**config.mk**
```make
export PLATFORM = ihp-sg13g2
export DESIGN_NAME = sigsequencer
export DESIGN_NICKNAME = d
export VERILOG_FILES = /design/src/rtl/sigsequencer.sv
export SDC_FILE = /design/constraint.sdc
export NUM_CORES = 1
export LEC_CHECK = 0
export ABC_AREA = 1
export BUFFER_PORTS_ARGS = -buffer_cell sg13g2_buf_2
export CORE_MARGIN = 18
export CORE_UTILIZATION = 56
export DETAILED_ROUTE_END_ITERATION = 12
export GPL_TIMING_DRIVEN = 0
export PLACE_DENSITY = 0.81
export REMOVE_ABC_BUFFERS = 1
export SYNTH_ARGS = -nofsm -noshare
export SYNTH_HDL_FRONTEND = slang
export SYNTH_SLANG_ARGS = --single-unit
```
**constraint.sdc**
```tcl
create_clock -name clock -period 4.8 [get_ports clock]
set_input_delay 0.48 -clock clock [delete_from_list [all_inputs] [get_ports clock]]
set_output_delay 0.48 -clock clock [all_outputs]
set_load 0.05 [all_outputs]
```
**src/rtl/sigsequencer.sv**
```systemverilog
// Sample sequencer: buffers IQ samples in a 2-entry FIFO and replays each one
// TRATE times with time-slot address and window framing flags.
module sigsequencer #(
  parameter int WIDTH = 32,
  parameter int TRATE = 30,
  parameter int LOOP  = 4,
  localparam int TBITS = $clog2(TRATE),
  localparam int LBITS = $clog2(LOOP) + 1
) (
  input  logic             clock,
  input  logic             reset,
  input  logic             s_valid,
  output logic             s_ready,
  input  logic [WIDTH-1:0] s_idata,
  input  logic [WIDTH-1:0] s_qdata,
  output logic             valid_o,
  output logic             first_o,
  output logic             next_o,
  output logic             last_o,
  output logic [TBITS-1:0] taddr_o,
  output logic [WIDTH-1:0] idata_o,
  output logic [WIDTH-1:0] qdata_o
);

  localparam logic [TBITS-1:0] TMAX = TBITS'(TRATE - 1);
  localparam logic [LBITS-1:0] LMAX = LBITS'(LOOP - 1);

  typedef enum logic {
    IDLE = 1'b0,
    RUN  = 1'b1
  } state_t;

  state_t           state_q, state_d;
  logic [WIDTH-1:0] imem_q [2];
  logic [WIDTH-1:0] imem_d [2];
  logic [WIDTH-1:0] qmem_q [2];
  logic [WIDTH-1:0] qmem_d [2];
  logic             wr_ptr_q, wr_ptr_d;
  logic             rd_ptr_q, rd_ptr_d;
  logic [1:0]       count_q, count_d;
  logic             ready_q, ready_d;
  logic [TBITS-1:0] tcount_q, tcount_d;
  logic [LBITS-1:0] lcount_q, lcount_d;
  logic             valid_q, valid_d;
  logic             first_q, first_d;
  logic             next_q, next_d;
  logic             last_q, last_d;
  logic [TBITS-1:0] taddr_q, taddr_d;
  logic [WIDTH-1:0] idata_q, idata_d;
  logic [WIDTH-1:0] qdata_q, qdata_d;

  logic push_s;
  logic pop_s;
  logic beat_s;

  // FIFO bookkeeping, beat counters and next-state logic
  always_comb begin
    state_d  = state_q;
    imem_d   = imem_q;
    qmem_d   = qmem_q;
    wr_ptr_d = wr_ptr_q;
    rd_ptr_d = rd_ptr_q;
    count_d  = count_q;
    tcount_d = tcount_q;
    lcount_d = lcount_q;
    valid_d  = 1'b0;
    first_d  = 1'b0;
    next_d   = 1'b0;
    last_d   = 1'b0;
    taddr_d  = taddr_q;
    idata_d  = idata_q;
    qdata_d  = qdata_q;

    // ready is registered, so acceptance never depends on this cycle's pop
    push_s = s_valid & ready_q;
    beat_s = (state_q == RUN);
    pop_s  = beat_s && (tcount_q == TMAX);

    if (push_s) begin
      imem_d[wr_ptr_q] = s_idata;
      qmem_d[wr_ptr_q] = s_qdata;
      wr_ptr_d         = ~wr_ptr_q;
    end else begin
      wr_ptr_d = wr_ptr_q;
    end

    if (pop_s) begin
      rd_ptr_d = ~rd_ptr_q;
      lcount_d = (lcount_q == LMAX) ? '0 : lcount_q + LBITS'(1'b1);
    end else begin
      rd_ptr_d = rd_ptr_q;
    end

    case ({push_s, pop_s})
      2'b10:   count_d = count_q + 2'd1;
      2'b01:   count_d = count_q - 2'd1;
      default: count_d = count_q;
    endcase

    ready_d = (count_d != 2'd2);

    if (beat_s) begin
      tcount_d = (tcount_q == TMAX) ? '0 : tcount_q + TBITS'(1'b1);
      valid_d  = 1'b1;
      first_d  = (tcount_q == '0) && (lcount_q == '0);
      next_d   = (tcount_q == TMAX);
      last_d   = (tcount_q == TMAX) && (lcount_q == LMAX);
      taddr_d  = tcount_q;
      idata_d  = imem_q[rd_ptr_q];
      qdata_d  = qmem_q[rd_ptr_q];
    end else begin
      tcount_d = tcount_q;
    end

    case (state_q)
      IDLE:    state_d = push_s ? RUN : IDLE;
      RUN:     state_d = (pop_s && (count_d == 2'd0)) ? IDLE : RUN;
      default: state_d = IDLE;
    endcase
  end

  // State register and registered outputs
  always_ff @(posedge clock or posedge reset) begin
    if (reset) begin
      state_q   <= IDLE;
      imem_q[0] <= '0;
      imem_q[1] <= '0;
      qmem_q[0] <= '0;
      qmem_q[1] <= '0;
      wr_ptr_q  <= 1'b0;
      rd_ptr_q  <= 1'b0;
      count_q   <= 2'd0;
      ready_q   <= 1'b0;
      tcount_q  <= '0;
      lcount_q  <= '0;
      valid_q   <= 1'b0;
      first_q   <= 1'b0;
      next_q    <= 1'b0;
      last_q    <= 1'b0;
      taddr_q   <= '0;
      idata_q   <= '0;
      qdata_q   <= '0;
    end else begin
      state_q   <= state_d;
      imem_q    <= imem_d;
      qmem_q    <= qmem_d;
      wr_ptr_q  <= wr_ptr_d;
      rd_ptr_q  <= rd_ptr_d;
      count_q   <= count_d;
      ready_q   <= ready_d;
      tcount_q  <= tcount_d;
      lcount_q  <= lcount_d;
      valid_q   <= valid_d;
      first_q   <= first_d;
      next_q    <= next_d;
      last_q    <= last_d;
      taddr_q   <= taddr_d;
      idata_q   <= idata_d;
      qdata_q   <= qdata_d;
    end
  end

  assign s_ready = ready_q;
  assign valid_o = valid_q;
  assign first_o = first_q;
  assign next_o  = next_q;
  assign last_o  = last_q;
  assign taddr_o = taddr_q;
  assign idata_o = idata_q;
  assign qdata_o = qdata_q;

endmodule

```
==> results of run 1 <==
placed cells by master (no fill, tap or decap), types with 2 or more instances in the layout:
master | Yosys | layout
buf_8 | 1 | 5
xor2_1 | 2 | 2
buf_16 | 1 | 28
dfrbpq_1 | 215 | 215
nand2_1 | 198 | 198
a22oi_1 | 65 | 65
inv_1 | 137 | 138
buf_1 | 5 | 128
nor2_1 | 3 | 3
nand3_1 | 5 | 5
and2_1 | 2 | 2
nor4_1 | 3 | 3
inv_2 | 3 | 3
xnor2_1 | 4 | 4
inv_4 | 2 | 2
mux2_1 | 2 | 2
buf_2 | 23 | 140
nor2_2 | 2 | 2
nand2_2 | 6 | 6
a21oi_1 | 68 | 68
o21ai_1 | 131 | 131
final timing paths:
| check | start | to | slack, ns | depth (start not counted) |
|---|---|---|---|---|
| max in group asynchronous | reset | imem_q[27]$_DFFE_PP0P_ | 3.42 | 6 |
| worst min-delay path | lcount_q[2]$_DFFE_PP0P_ | last_o$_DFF_PP0_ | 0.27 | 1 |
| worst max register to register | rd_ptr_q$_DFFE_PP0P_ | idata_o[22]$_DFFE_PP0P_ | 3.12 | 8 |
| worst max-delay path | rd_ptr_q$_DFFE_PP0P_ | idata_o[22]$_DFFE_PP0P_ | 3.12 | 8 |
| min in group asynchronous | reset | tcount_q[3]$_DFFE_PP0P_ | 0.72 | 4 |
| worst min register to register | lcount_q[2]$_DFFE_PP0P_ | last_o$_DFF_PP0_ | 0.27 | 1 |
flip-flops by register name, summed over array words and instances, names as in the netlist:
name	count
rd_ptr_q	1
last_o	1
qmem_q	64
taddr_o	5
beat_s	1
tcount_q	5
count_q	2
idata_o	32
first_o	1
next_o	1
s_ready	1
valid_o	1
wr_ptr_q	1
imem_q	64
lcount_q	3
qdata_o	32
worst max-delay path, cell delays in order, from the launching register on:
cell and delay (ns):
dfrbpq_1 0.19, buf_1 0.17, buf_1 0.21, inv_2 0.06, buf_1 0.19, buf_1 0.25
buf_1 0.24, a21oi_1 0.14, a22oi_1 0.11
metal layers:
metal | global-route usage | up-vias
Metal1 | - | 3643
Metal2 | 0.246 | 3271
Metal3 | 0.160 | 89
Metal5 | 0 | -
Metal4 | 0.000830 | 0
synthesized netlist by cell type, drive strengths merged:
library cell  count  area share
nand3             5      0.0028
xnor2             4      0.0035
nand4             1     0.00066
a21o              1     0.00077
a22oi            65       0.043
inv             142       0.048
nor2              5      0.0027
nand3b            1     0.00077
nand2b            1     0.00089
and2              2      0.0011
dfrbpq          215        0.64
nor3              1     0.00055
buf              58       0.044
o21ai           131       0.072
a21oi            68       0.038
nand2           204       0.092
nor2b             1     0.00055
nor4              3      0.0020
and3              1     0.00077
mux2              2      0.0022
xor2              2      0.0018
cell families (layout without fill, tap and decap cells):
| family | Yosys count | count (layout) | synth area share |
|---|---|---|---|
| DFF | 215 | 215 | 0.642 |
| and+or+nand+nor | 225 | 225 | 0.104 |
| muxes | 2 | 2 | 0.00221 |
| xor gates and xnor gates | 6 | 6 | 0.00531 |
| buffers and inverters | 200 | 444 | 0.0920 |
| AOI/OAI and AO/OA | 265 | 265 | 0.154 |
stage by stage:
stage	std cells	util	setup TNS (ns)	total power, µW	instance area [µm²]
floorplan	855	-	0	4980	15700
global placement	995	0.583	-183.16	5500	17000
detailed placement	1123	0.615	0	5580	17900
CTS	1157	0.663	0	7010	19300
global route	1157	0.663	0	7280	19300
finish	1157	0.663	0	7000	19300
cell type report:
class	count	area share
flip-flops and latches	215	0.546
multi-input cells	498	0.226
repair buffers	268	0.114
clock buffers	33	0.0720
inverters	142	0.0409
clock inverters	1	0.000282
power groups by stage:
stage | sequential [µW] | clock [µW] | combinational (µW)
floorplan | 4260 | 0 | 714
global placement | 3910 | 0 | 1590
detailed placement | 3850 | 0 | 1730
CTS | 3840 | 1430 | 1750
global route | 3890 | 1490 | 1900
finish | 3840 | 1420 | 1730
==> metrics.cfg, run 1 <==
[routing]
wl_metal2_um=17400
ant_nets=0
drt_iter0_markers=297
vias_per_cell=6.05
routedWlPerCell_um=28.0
wl_um=32400
highest_layer=Metal4
metal4_length_um=592
dr_wl_metal3_um=14500
first_pass_iters=4
drcViolationCount=0
num_vias=7003

[clocking]
max-clock-path-buffers=3
clk_pin_slew_worst_paths_ns=0.03
cts_root_buf=buf_8
cts.repair.resized=0
clk-insertion-delay-late_ns=0.30
h-tree-depth=2
cts_buffers=32
tritoncts=done
cts_num_sinks=215
post-cts-setup-buffers=0
hold_buffers=0

[cells_and_area]
fillers=1397
n_antenna_cell=0
seq_area_um2=10500
drive_gt1_frac=0.162
syn_to_final_growth_pct=17.5
multi_input_area_um2=4360
nNetsFinal=1224

[power_and_ir_drop]
power_frac_seq=0.549
power.internal_uw=5030
max-vdd-ir-drop_mv=3.33
p_clk_frac=0.203
swShare=0.281
combinationalPowerShare=0.248
leakagePower_uw=0.745
p_per_area_nw_per_um2=363
switchingPower_uw=1970

[synth]
synth_seq_cells=215
synthCells=913
syn_area_per_cell_um2=18.0
synth_area_um2=16400
synth.distinct_cells=29
ys_seq_area_frac=0.642
yosys_warnings=1

[global_routing]
track_usage=0.0996
first_global_vias=7299
grt_overflow=0
grt_antenna_before_repair=0
grt_max_degree=9
grt_pass1_wl_um=50200

[floorplanning]
nWellTaps=0
die_w_um=207
placement_rows=45
fp.dieH_um=207
core_area_um2=29100
dieArea_um2=42900
io_pins=141
initial_core_util=0.564

[timing]
drv_fanout=0
hold_viol=0
fmax_ghz=0.594
hold_slack_ns=0.271
drv_slew=0
tightestPinTransition_ns=0.256
rsz0062_at_grt=false
worst_slack_ns=3.12
fin_crit_ns=1.68
max_slew_margin=0.898
setup_viol=0
skew_ns=0.00853
fin_crit_sh=0.351

[placement]
port_buffers=140
dp_slack_ns=2.99
hpwl_um=24000
gp_congestion=0.493

[job]
max-cap-violations=0

[run_status]
outcome=finished clean

[setup_path]
cp-end-kind=register
cp-start-kind=register
crit_fanout=8
cp.required_ns=4.96
worst-setup-path-type=register to register
worstPathArrival_ns=1.85

[hold_path]
min_path_type=register to register

(Power assumes the default switching activity.)
==> run 2, diff against run 1 <==
==> constraint.sdc (replaced) <==
create_clock -name clock -period 1.7 [get_ports clock]
set_input_delay 0.17 -clock clock [delete_from_list [all_inputs] [get_ports clock]]
set_output_delay 0.17 -clock clock [all_outputs]
set_load 0.05 [all_outputs]
==> run 2 against run 1 <==
  * Cell count did not move
  * Die area stayed put
  * Non-clock buffer count unchanged
  * Via count about the same
  * Register-to-register slack lost 3.0 ns
  * Routed wire length is 0.13% higher
  * Design area is essentially flat
  * Sequential share of layout area about the same
  * Worst hold slack lost 0.21 ns
  * First-iteration DRC count rose by 16%
  * Critical path type unchanged
==> metrics.cfg, run 2 (same netlist as run 1, synthesis figures left out) <==
[global_routing]
grt_overflow=0  ; unchanged
grt_pass1_wl_um=50200  ; about the same
track_usage=0.0995  ; was 0.0996
grt_antenna_before_repair=0  ; unchanged
first_global_vias=7299  ; unchanged
grt_max_degree=9  ; unchanged

[hold_path]
min_path_type=primary input to register  ; was register to register

[timing]
fin_crit_ns=1.55  ; was 1.68 ns
finalSetupTns_ns=0  ; unchanged
tightestPinTransition_ns=0.256  ; about the same
setup_viol=0  ; unchanged
drv_fanout=0  ; unchanged
worst_slack_ns=0.146  ; was 3.12 ns
hold_viol=0  ; unchanged
fmax_ghz=0.644  ; was 0.594 GHz
rsz0062_at_grt=false  ; unchanged
max_slew_margin=0.898  ; about the same
fin_crit_sh=0.914  ; was 0.351
skew_ns=0.00884  ; was 0.00853 ns
drv_slew=0  ; unchanged

[floorplanning]
dieArea_um2=42900  ; unchanged
initial_core_util=0.564  ; unchanged
placement_rows=45  ; unchanged
die_w_um=207  ; unchanged
io_pins=141  ; unchanged
core_area_um2=29100  ; unchanged
fp.dieH_um=207  ; unchanged
nWellTaps=0  ; unchanged

[setup_path]
path_buf_inv=6  ; unchanged
cpPeakStageDelay_ns=0.24  ; was 0.25 ns
cp-end-kind=register  ; unchanged
crit_top_cell=buf_1  ; unchanged
path_cells=buf_1, buf_1, inv_2, buf_2, buf_2, buf_1, a21oi_1, a22oi_1  ; was buf_1, buf_1, inv_2, buf_1, buf_1, buf_1, a21oi_1, a22oi_1
slowest_stage=buf_1  ; unchanged
worstPathArrival_ns=1.72  ; was 1.85 ns
worst-setup-path-type=register to register  ; unchanged
cp-start-kind=register  ; unchanged
crit_fanout=8  ; unchanged
cpLargestDelayFamily=buffers and inverters  ; unchanged
cp.required_ns=1.86  ; was 4.96 ns

[cells_and_area]
syn_to_final_growth_pct=17.5  ; about the same
fin_area_um2=19300  ; about the same
n_antenna_cell=0  ; unchanged
nNetsFinal=1224  ; unchanged
drive_gt1_frac=0.164  ; was 0.162
multi_input_area_um2=4360  ; unchanged
layout_common_cells=dfrbpq_1 (215), nand2_1 (198), buf_2 (143)  ; was dfrbpq_1 (215), nand2_1 (198), buf_2 (140)
final_util=0.663  ; about the same
seq_area_um2=10500  ; unchanged
layout_commonest_cell=dfrbpq_1  ; unchanged
largest_registers=imem_q (64), qmem_q (64)  ; unchanged
fillers=1398  ; was 1397

[job]
max-cap-violations=0  ; unchanged

[power_and_ir_drop]
swShare=0.282  ; was 0.281
leakagePower_uw=0.744  ; was 0.745 µW
p_per_area_nw_per_um2=1030  ; was 363 nW/µm²
finalPower_uw=19800  ; was 7000 µW
power_frac_seq=0.549  ; about the same
max-vdd-ir-drop_mv=9.41  ; was 3.33 mV
power.internal_uw=14200  ; was 5030 µW
switchingPower_uw=5570  ; was 1970 µW
p_clk_frac=0.203  ; about the same
combinationalPowerShare=0.248  ; about the same

[routing]
num_vias=7006  ; was 7003
ant_nets=0  ; unchanged
drt_iter0_markers=346  ; was 297
first_pass_iters=4  ; unchanged
routedWlPerCell_um=28.1  ; was 28.0 µm
vias_per_cell=6.06  ; was 6.05
wl_um=32500  ; was 32400 µm
drcViolationCount=0  ; unchanged

[placement]
dp_slack_ns=0.0118  ; was 2.99 ns
dpl_cell_area_um2=17900  ; unchanged
hpwl_um=24000  ; unchanged
port_buffers=140  ; unchanged
gp_congestion=0.493  ; unchanged

[clocking]
max-clock-path-buffers=3  ; unchanged
clk-insertion-delay-late_ns=0.30  ; about the same
h-tree-depth=2  ; unchanged
post-cts-setup-buffers=0  ; unchanged
cts_num_sinks=215  ; unchanged
cts_root_buf=buf_8  ; unchanged
hold_buffers=0  ; unchanged
cts_buffers=32  ; unchanged
tritoncts=done  ; unchanged
clk_pin_slew_worst_paths_ns=0.03  ; about the same

[run_status]
outcome=finished clean  ; unchanged

-- run 2: cell count changes in the layout (fill, tap and decap cells not counted) --
cell and delta:
buf_2 +3, buf_1 -3
-- run 2: path summary, 6_finish.rpt --
check / from / end / slack, ns / cells past startpoint
max in group asynchronous: reset / imem_q[27]$_DFFE_PP0P_ / 0.60 / 6
min in group asynchronous: reset / qmem_q[53]$_DFFE_PP0P_ / 0.44 / 4
worst max-delay path: rd_ptr_q$_DFFE_PP0P_ / idata_o[22]$_DFFE_PP0P_ / 0.15 / 8
worst min register to register: lcount_q[2]$_DFFE_PP0P_ / last_o$_DFF_PP0_ / 0.27 / 1
worst min-delay path: s_idata[15] / imem_q[15]$_DFFE_PP0P_ / 0.06 / 3
worst max register to register: rd_ptr_q$_DFFE_PP0P_ / idata_o[22]$_DFFE_PP0P_ / 0.15 / 8
-- run 2: worst register-to-register path, stage by stage, from the launching register on --
cell and delay, ns:
dfrbpq_1 0.20, buf_1 0.20, buf_1 0.24, inv_2 0.07, buf_2 0.14, buf_2 0.16
buf_1 0.19, a21oi_1 0.14, a22oi_1 0.09
-- run 2: area by class of cell --
type | instances | share of cell area
clock buffer | 33 | 0.0720
clock inverter | 1 | 0.000282
inverter | 142 | 0.0409
multi-input combinational | 498 | 0.226
sequential | 215 | 0.546
timing repair buffer | 268 | 0.114
-- run 2: layer usage --
metal,global-route usage,wire length (µm),share of wire
Metal2,0.246,17500,0.54
Metal3,0.160,14500,0.45
Metal4,0.000830,472,0.015
Metal5,0,0,0
-- run 2: metrics by stage --
stage                     cells  hold slack, ns
final                      1157          0.0568
after global routing       1157          0.0379
after CTS                  1157          0.0385
after detailed placement   1123           0.267
after global placement      995           0.263
after floorplan             855           0.250
-- run 2: power by group through the flow --
stage	Clock (µW)	Combinational (µW)	Sequential (µW)
floorplan	0	2020	12000
detailed placement	0	4890	10900
global route	4200	5380	11000
finish	4020	4900	10800
CTS	4020	4930	10800
global placement	0	4480	11000
-- run 2: what timing repair did --
| action | 4_1_cts | 5_1_grt |
|---|---|---|
| gates resized for setup | 1 | 2 |
| setup endpoints to repair | 1 | 14 |
| cloned | 0 | 0 |
==> run 3, diff against run 2 <==
--- a/config.mk
+++ b/config.mk
@@ -11,8 +11,8 @@
 export CORE_UTILIZATION = 56
 export DETAILED_ROUTE_END_ITERATION = 12
 export GPL_TIMING_DRIVEN = 0
-export PLACE_DENSITY = 0.81
-export REMOVE_ABC_BUFFERS = 1
+export PLACE_DENSITY = 0.86
+export RECOVER_POWER = 50
 export SYNTH_ARGS = -nofsm -noshare
 export SYNTH_HDL_FRONTEND = slang
 export SYNTH_SLANG_ARGS = --single-unit
==> run 3 against run 2 <==
  * Die area did not move
  * Worst setup slack improved by 0.0018 ns
  * Clock skew barely moved
  * Via count rose by 4.1%
  * Largest cell class unchanged
  * Largest power group unchanged
==> metrics.cfg, run 3 (same netlist as run 1, synthesis figures left out) <==
[timing]
setup_viol=0  ; unchanged
finalSetupTns_ns=0  ; unchanged
worst_slack_ns=0.148  ; was 0.146 ns
tightestPinTransition_ns=0.273  ; was 0.256 ns
max_slew_margin=0.891  ; was 0.898
fmax_ghz=0.644  ; about the same
drv_slew=0  ; unchanged
fin_crit_sh=0.913  ; was 0.914
skew_ns=0.00919  ; was 0.00884 ns
rsz0062_at_grt=false  ; unchanged
hold_viol=0  ; unchanged
fin_crit_ns=1.55  ; about the same
drv_fanout=0  ; unchanged

[global_routing]
grt_overflow=0  ; unchanged
first_global_vias=7603  ; was 7299
grt_pass1_wl_um=53900  ; was 50200 µm
grt_antenna_before_repair=0  ; unchanged
grt_max_degree=9  ; unchanged
track_usage=0.108  ; was 0.0995

[cells_and_area]
layout_commonest_cell=dfrbpq_1  ; unchanged
fin_area_um2=19600  ; was 19300 µm²
drive_gt1_frac=0.137  ; was 0.164
layoutNonFillerInstCount=1183  ; was 1157
largest_registers=imem_q (64), qmem_q (64)  ; unchanged
n_antenna_cell=0  ; unchanged
layout_common_cells=dfrbpq_1 (215), nand2_1 (200), buf_1 (178)  ; was dfrbpq_1 (215), nand2_1 (198), buf_2 (143)
syn_to_final_growth_pct=19.6  ; was 17.5%
final_util=0.675  ; was 0.663
nNetsFinal=1250  ; was 1224

[floorplanning]
core_area_um2=29100  ; unchanged
dieArea_um2=42900  ; unchanged
fp.dieH_um=207  ; unchanged
nWellTaps=0  ; unchanged
die_w_um=207  ; unchanged
placement_rows=45  ; unchanged
initial_core_util=0.564  ; unchanged
io_pins=141  ; unchanged

[power_and_ir_drop]
power.internal_uw=14200  ; about the same
leakagePower_uw=0.731  ; was 0.744 µW
swShare=0.286  ; was 0.282
switchingPower_uw=5690  ; was 5570 µW
p_per_area_nw_per_um2=1020  ; was 1030 nW/µm²
combinationalPowerShare=0.255  ; was 0.248
p_clk_frac=0.202  ; was 0.203
power_frac_seq=0.543  ; was 0.549
max-vdd-ir-drop_mv=7.30  ; was 9.41 mV

[setup_path]
cp.required_ns=1.86  ; about the same
worstPathArrival_ns=1.72  ; about the same
cp-start-kind=register  ; unchanged
worst-setup-path-type=register to register  ; unchanged
cp-end-kind=register  ; unchanged
crit_fanout=8  ; unchanged

[routing]
wl_um=34900  ; was 32500 µm
first_pass_iters=5  ; was 4
num_vias=7293  ; was 7006
drcViolationCount=0  ; unchanged
routedWlPerCell_um=29.5  ; was 28.1 µm
drt_iter0_markers=407  ; was 346
vias_per_cell=6.16  ; was 6.06
ant_nets=0  ; unchanged

[hold_path]
min_path_type=primary input to register  ; unchanged

[placement]
dp_slack_ns=0.150  ; was 0.0118 ns
port_buffers=140  ; unchanged
gp_congestion=0.508  ; was 0.493
dpl_cell_area_um2=18400  ; was 17900 µm²
hpwl_um=26000  ; was 24000 µm
dpl.cell_count=1149  ; was 1123

[clocking]
post-cts-setup-buffers=0  ; unchanged
clk_pin_slew_worst_paths_ns=0.03  ; about the same
cts_num_sinks=215  ; unchanged
cts.repair.resized=0  ; was 1
cts_buffers=32  ; unchanged
max-clock-path-buffers=3  ; unchanged
h-tree-depth=2  ; unchanged
hold_buffers=0  ; unchanged
clk-insertion-delay-late_ns=0.31  ; was 0.30 ns
tritoncts=done  ; unchanged
cts_root_buf=buf_8  ; unchanged

[run_status]
outcome=finished clean  ; unchanged

[job]
max-cap-violations=0  ; unchanged

[synth]
syn_nets=980

run 3: cell count changes in the layout (fill, tap and decap cells not counted):
cell and delta:
nand2_2 -2, buf_1 +53, inv_4 +1, buf_4 +26
inv_1 -1, buf_16 +1, nand2_1 +2, buf_8 +1
buf_2 -55
run 3: per-layer routing:
metal,vias up,global-route usage,routed length (µm)
Metal1,3683,-,-
Metal5,-,0,0
Metal2,3422,0.276,18500
Metal4,0,0.00249,1250
Metal3,188,0.166,15200
run 3: cell type report:
cell class              count  area (µm²)
flip-flops and latches    215       10500
plain buffers              58         706
clock buffers              33        1390
multi-input cells         498        4350
fillers                  1367        9460
inverters                 142         795
repair buffers            236        1830
clock inverters             1        5.44
run 3: final timing paths:
path / from / end / slack [ns] / cells past startpoint
worst min-delay path: s_qdata[3] / qmem_q[3]$_DFFE_PP0P_ / 0.06 / 3
worst max register to register: beat_s$_DFF_PP0_ / qdata_o[5]$_DFFE_PP0P_ / 0.15 / 9
min in group asynchronous: reset / qmem_q[59]$_DFFE_PP0P_ / 0.52 / 4
worst min register to register: beat_s$_DFF_PP0_ / valid_o$_DFF_PP0_ / 0.27 / 0
max in group asynchronous: reset / qdata_o[12]$_DFFE_PP0P_ / 0.51 / 7
worst max-delay path: beat_s$_DFF_PP0_ / qdata_o[5]$_DFFE_PP0P_ / 0.15 / 9
run 3: power groups by stage:
| stage | Combinational (µW) | Sequential [µW] | Clock [µW] |
|---|---|---|---|
| 4_1_cts | 5270 | 10800 | 4040 |
| 2_1_floorplan | 2320 | 11900 | 0 |
| 3_5_place_dp | 5200 | 10900 | 0 |
| 6_report | 5070 | 10800 | 4020 |
| 5_1_grt | 5560 | 11000 | 4180 |
| 3_3_place_gp | 4830 | 10800 | 0 |
run 3: through the flow:
stage | hold slack, ns | total power, µW
after global placement | 0.254 | 15600
after CTS | 0.0417 | 20100
final | 0.0589 | 19900
after floorplan | 0.240 | 14200
after global routing | 0.0413 | 20700
after detailed placement | 0.264 | 16100
run 3: critical path, cell delays in order (launching register included):
cell and delay (ns):
dfrbpq_1 0.22, buf_16 0.10, buf_1 0.16, inv_2 0.10
buf_2 0.11, buf_1 0.20, buf_2 0.16, buf_1 0.19
a21oi_1 0.07, a22oi_1 0.10
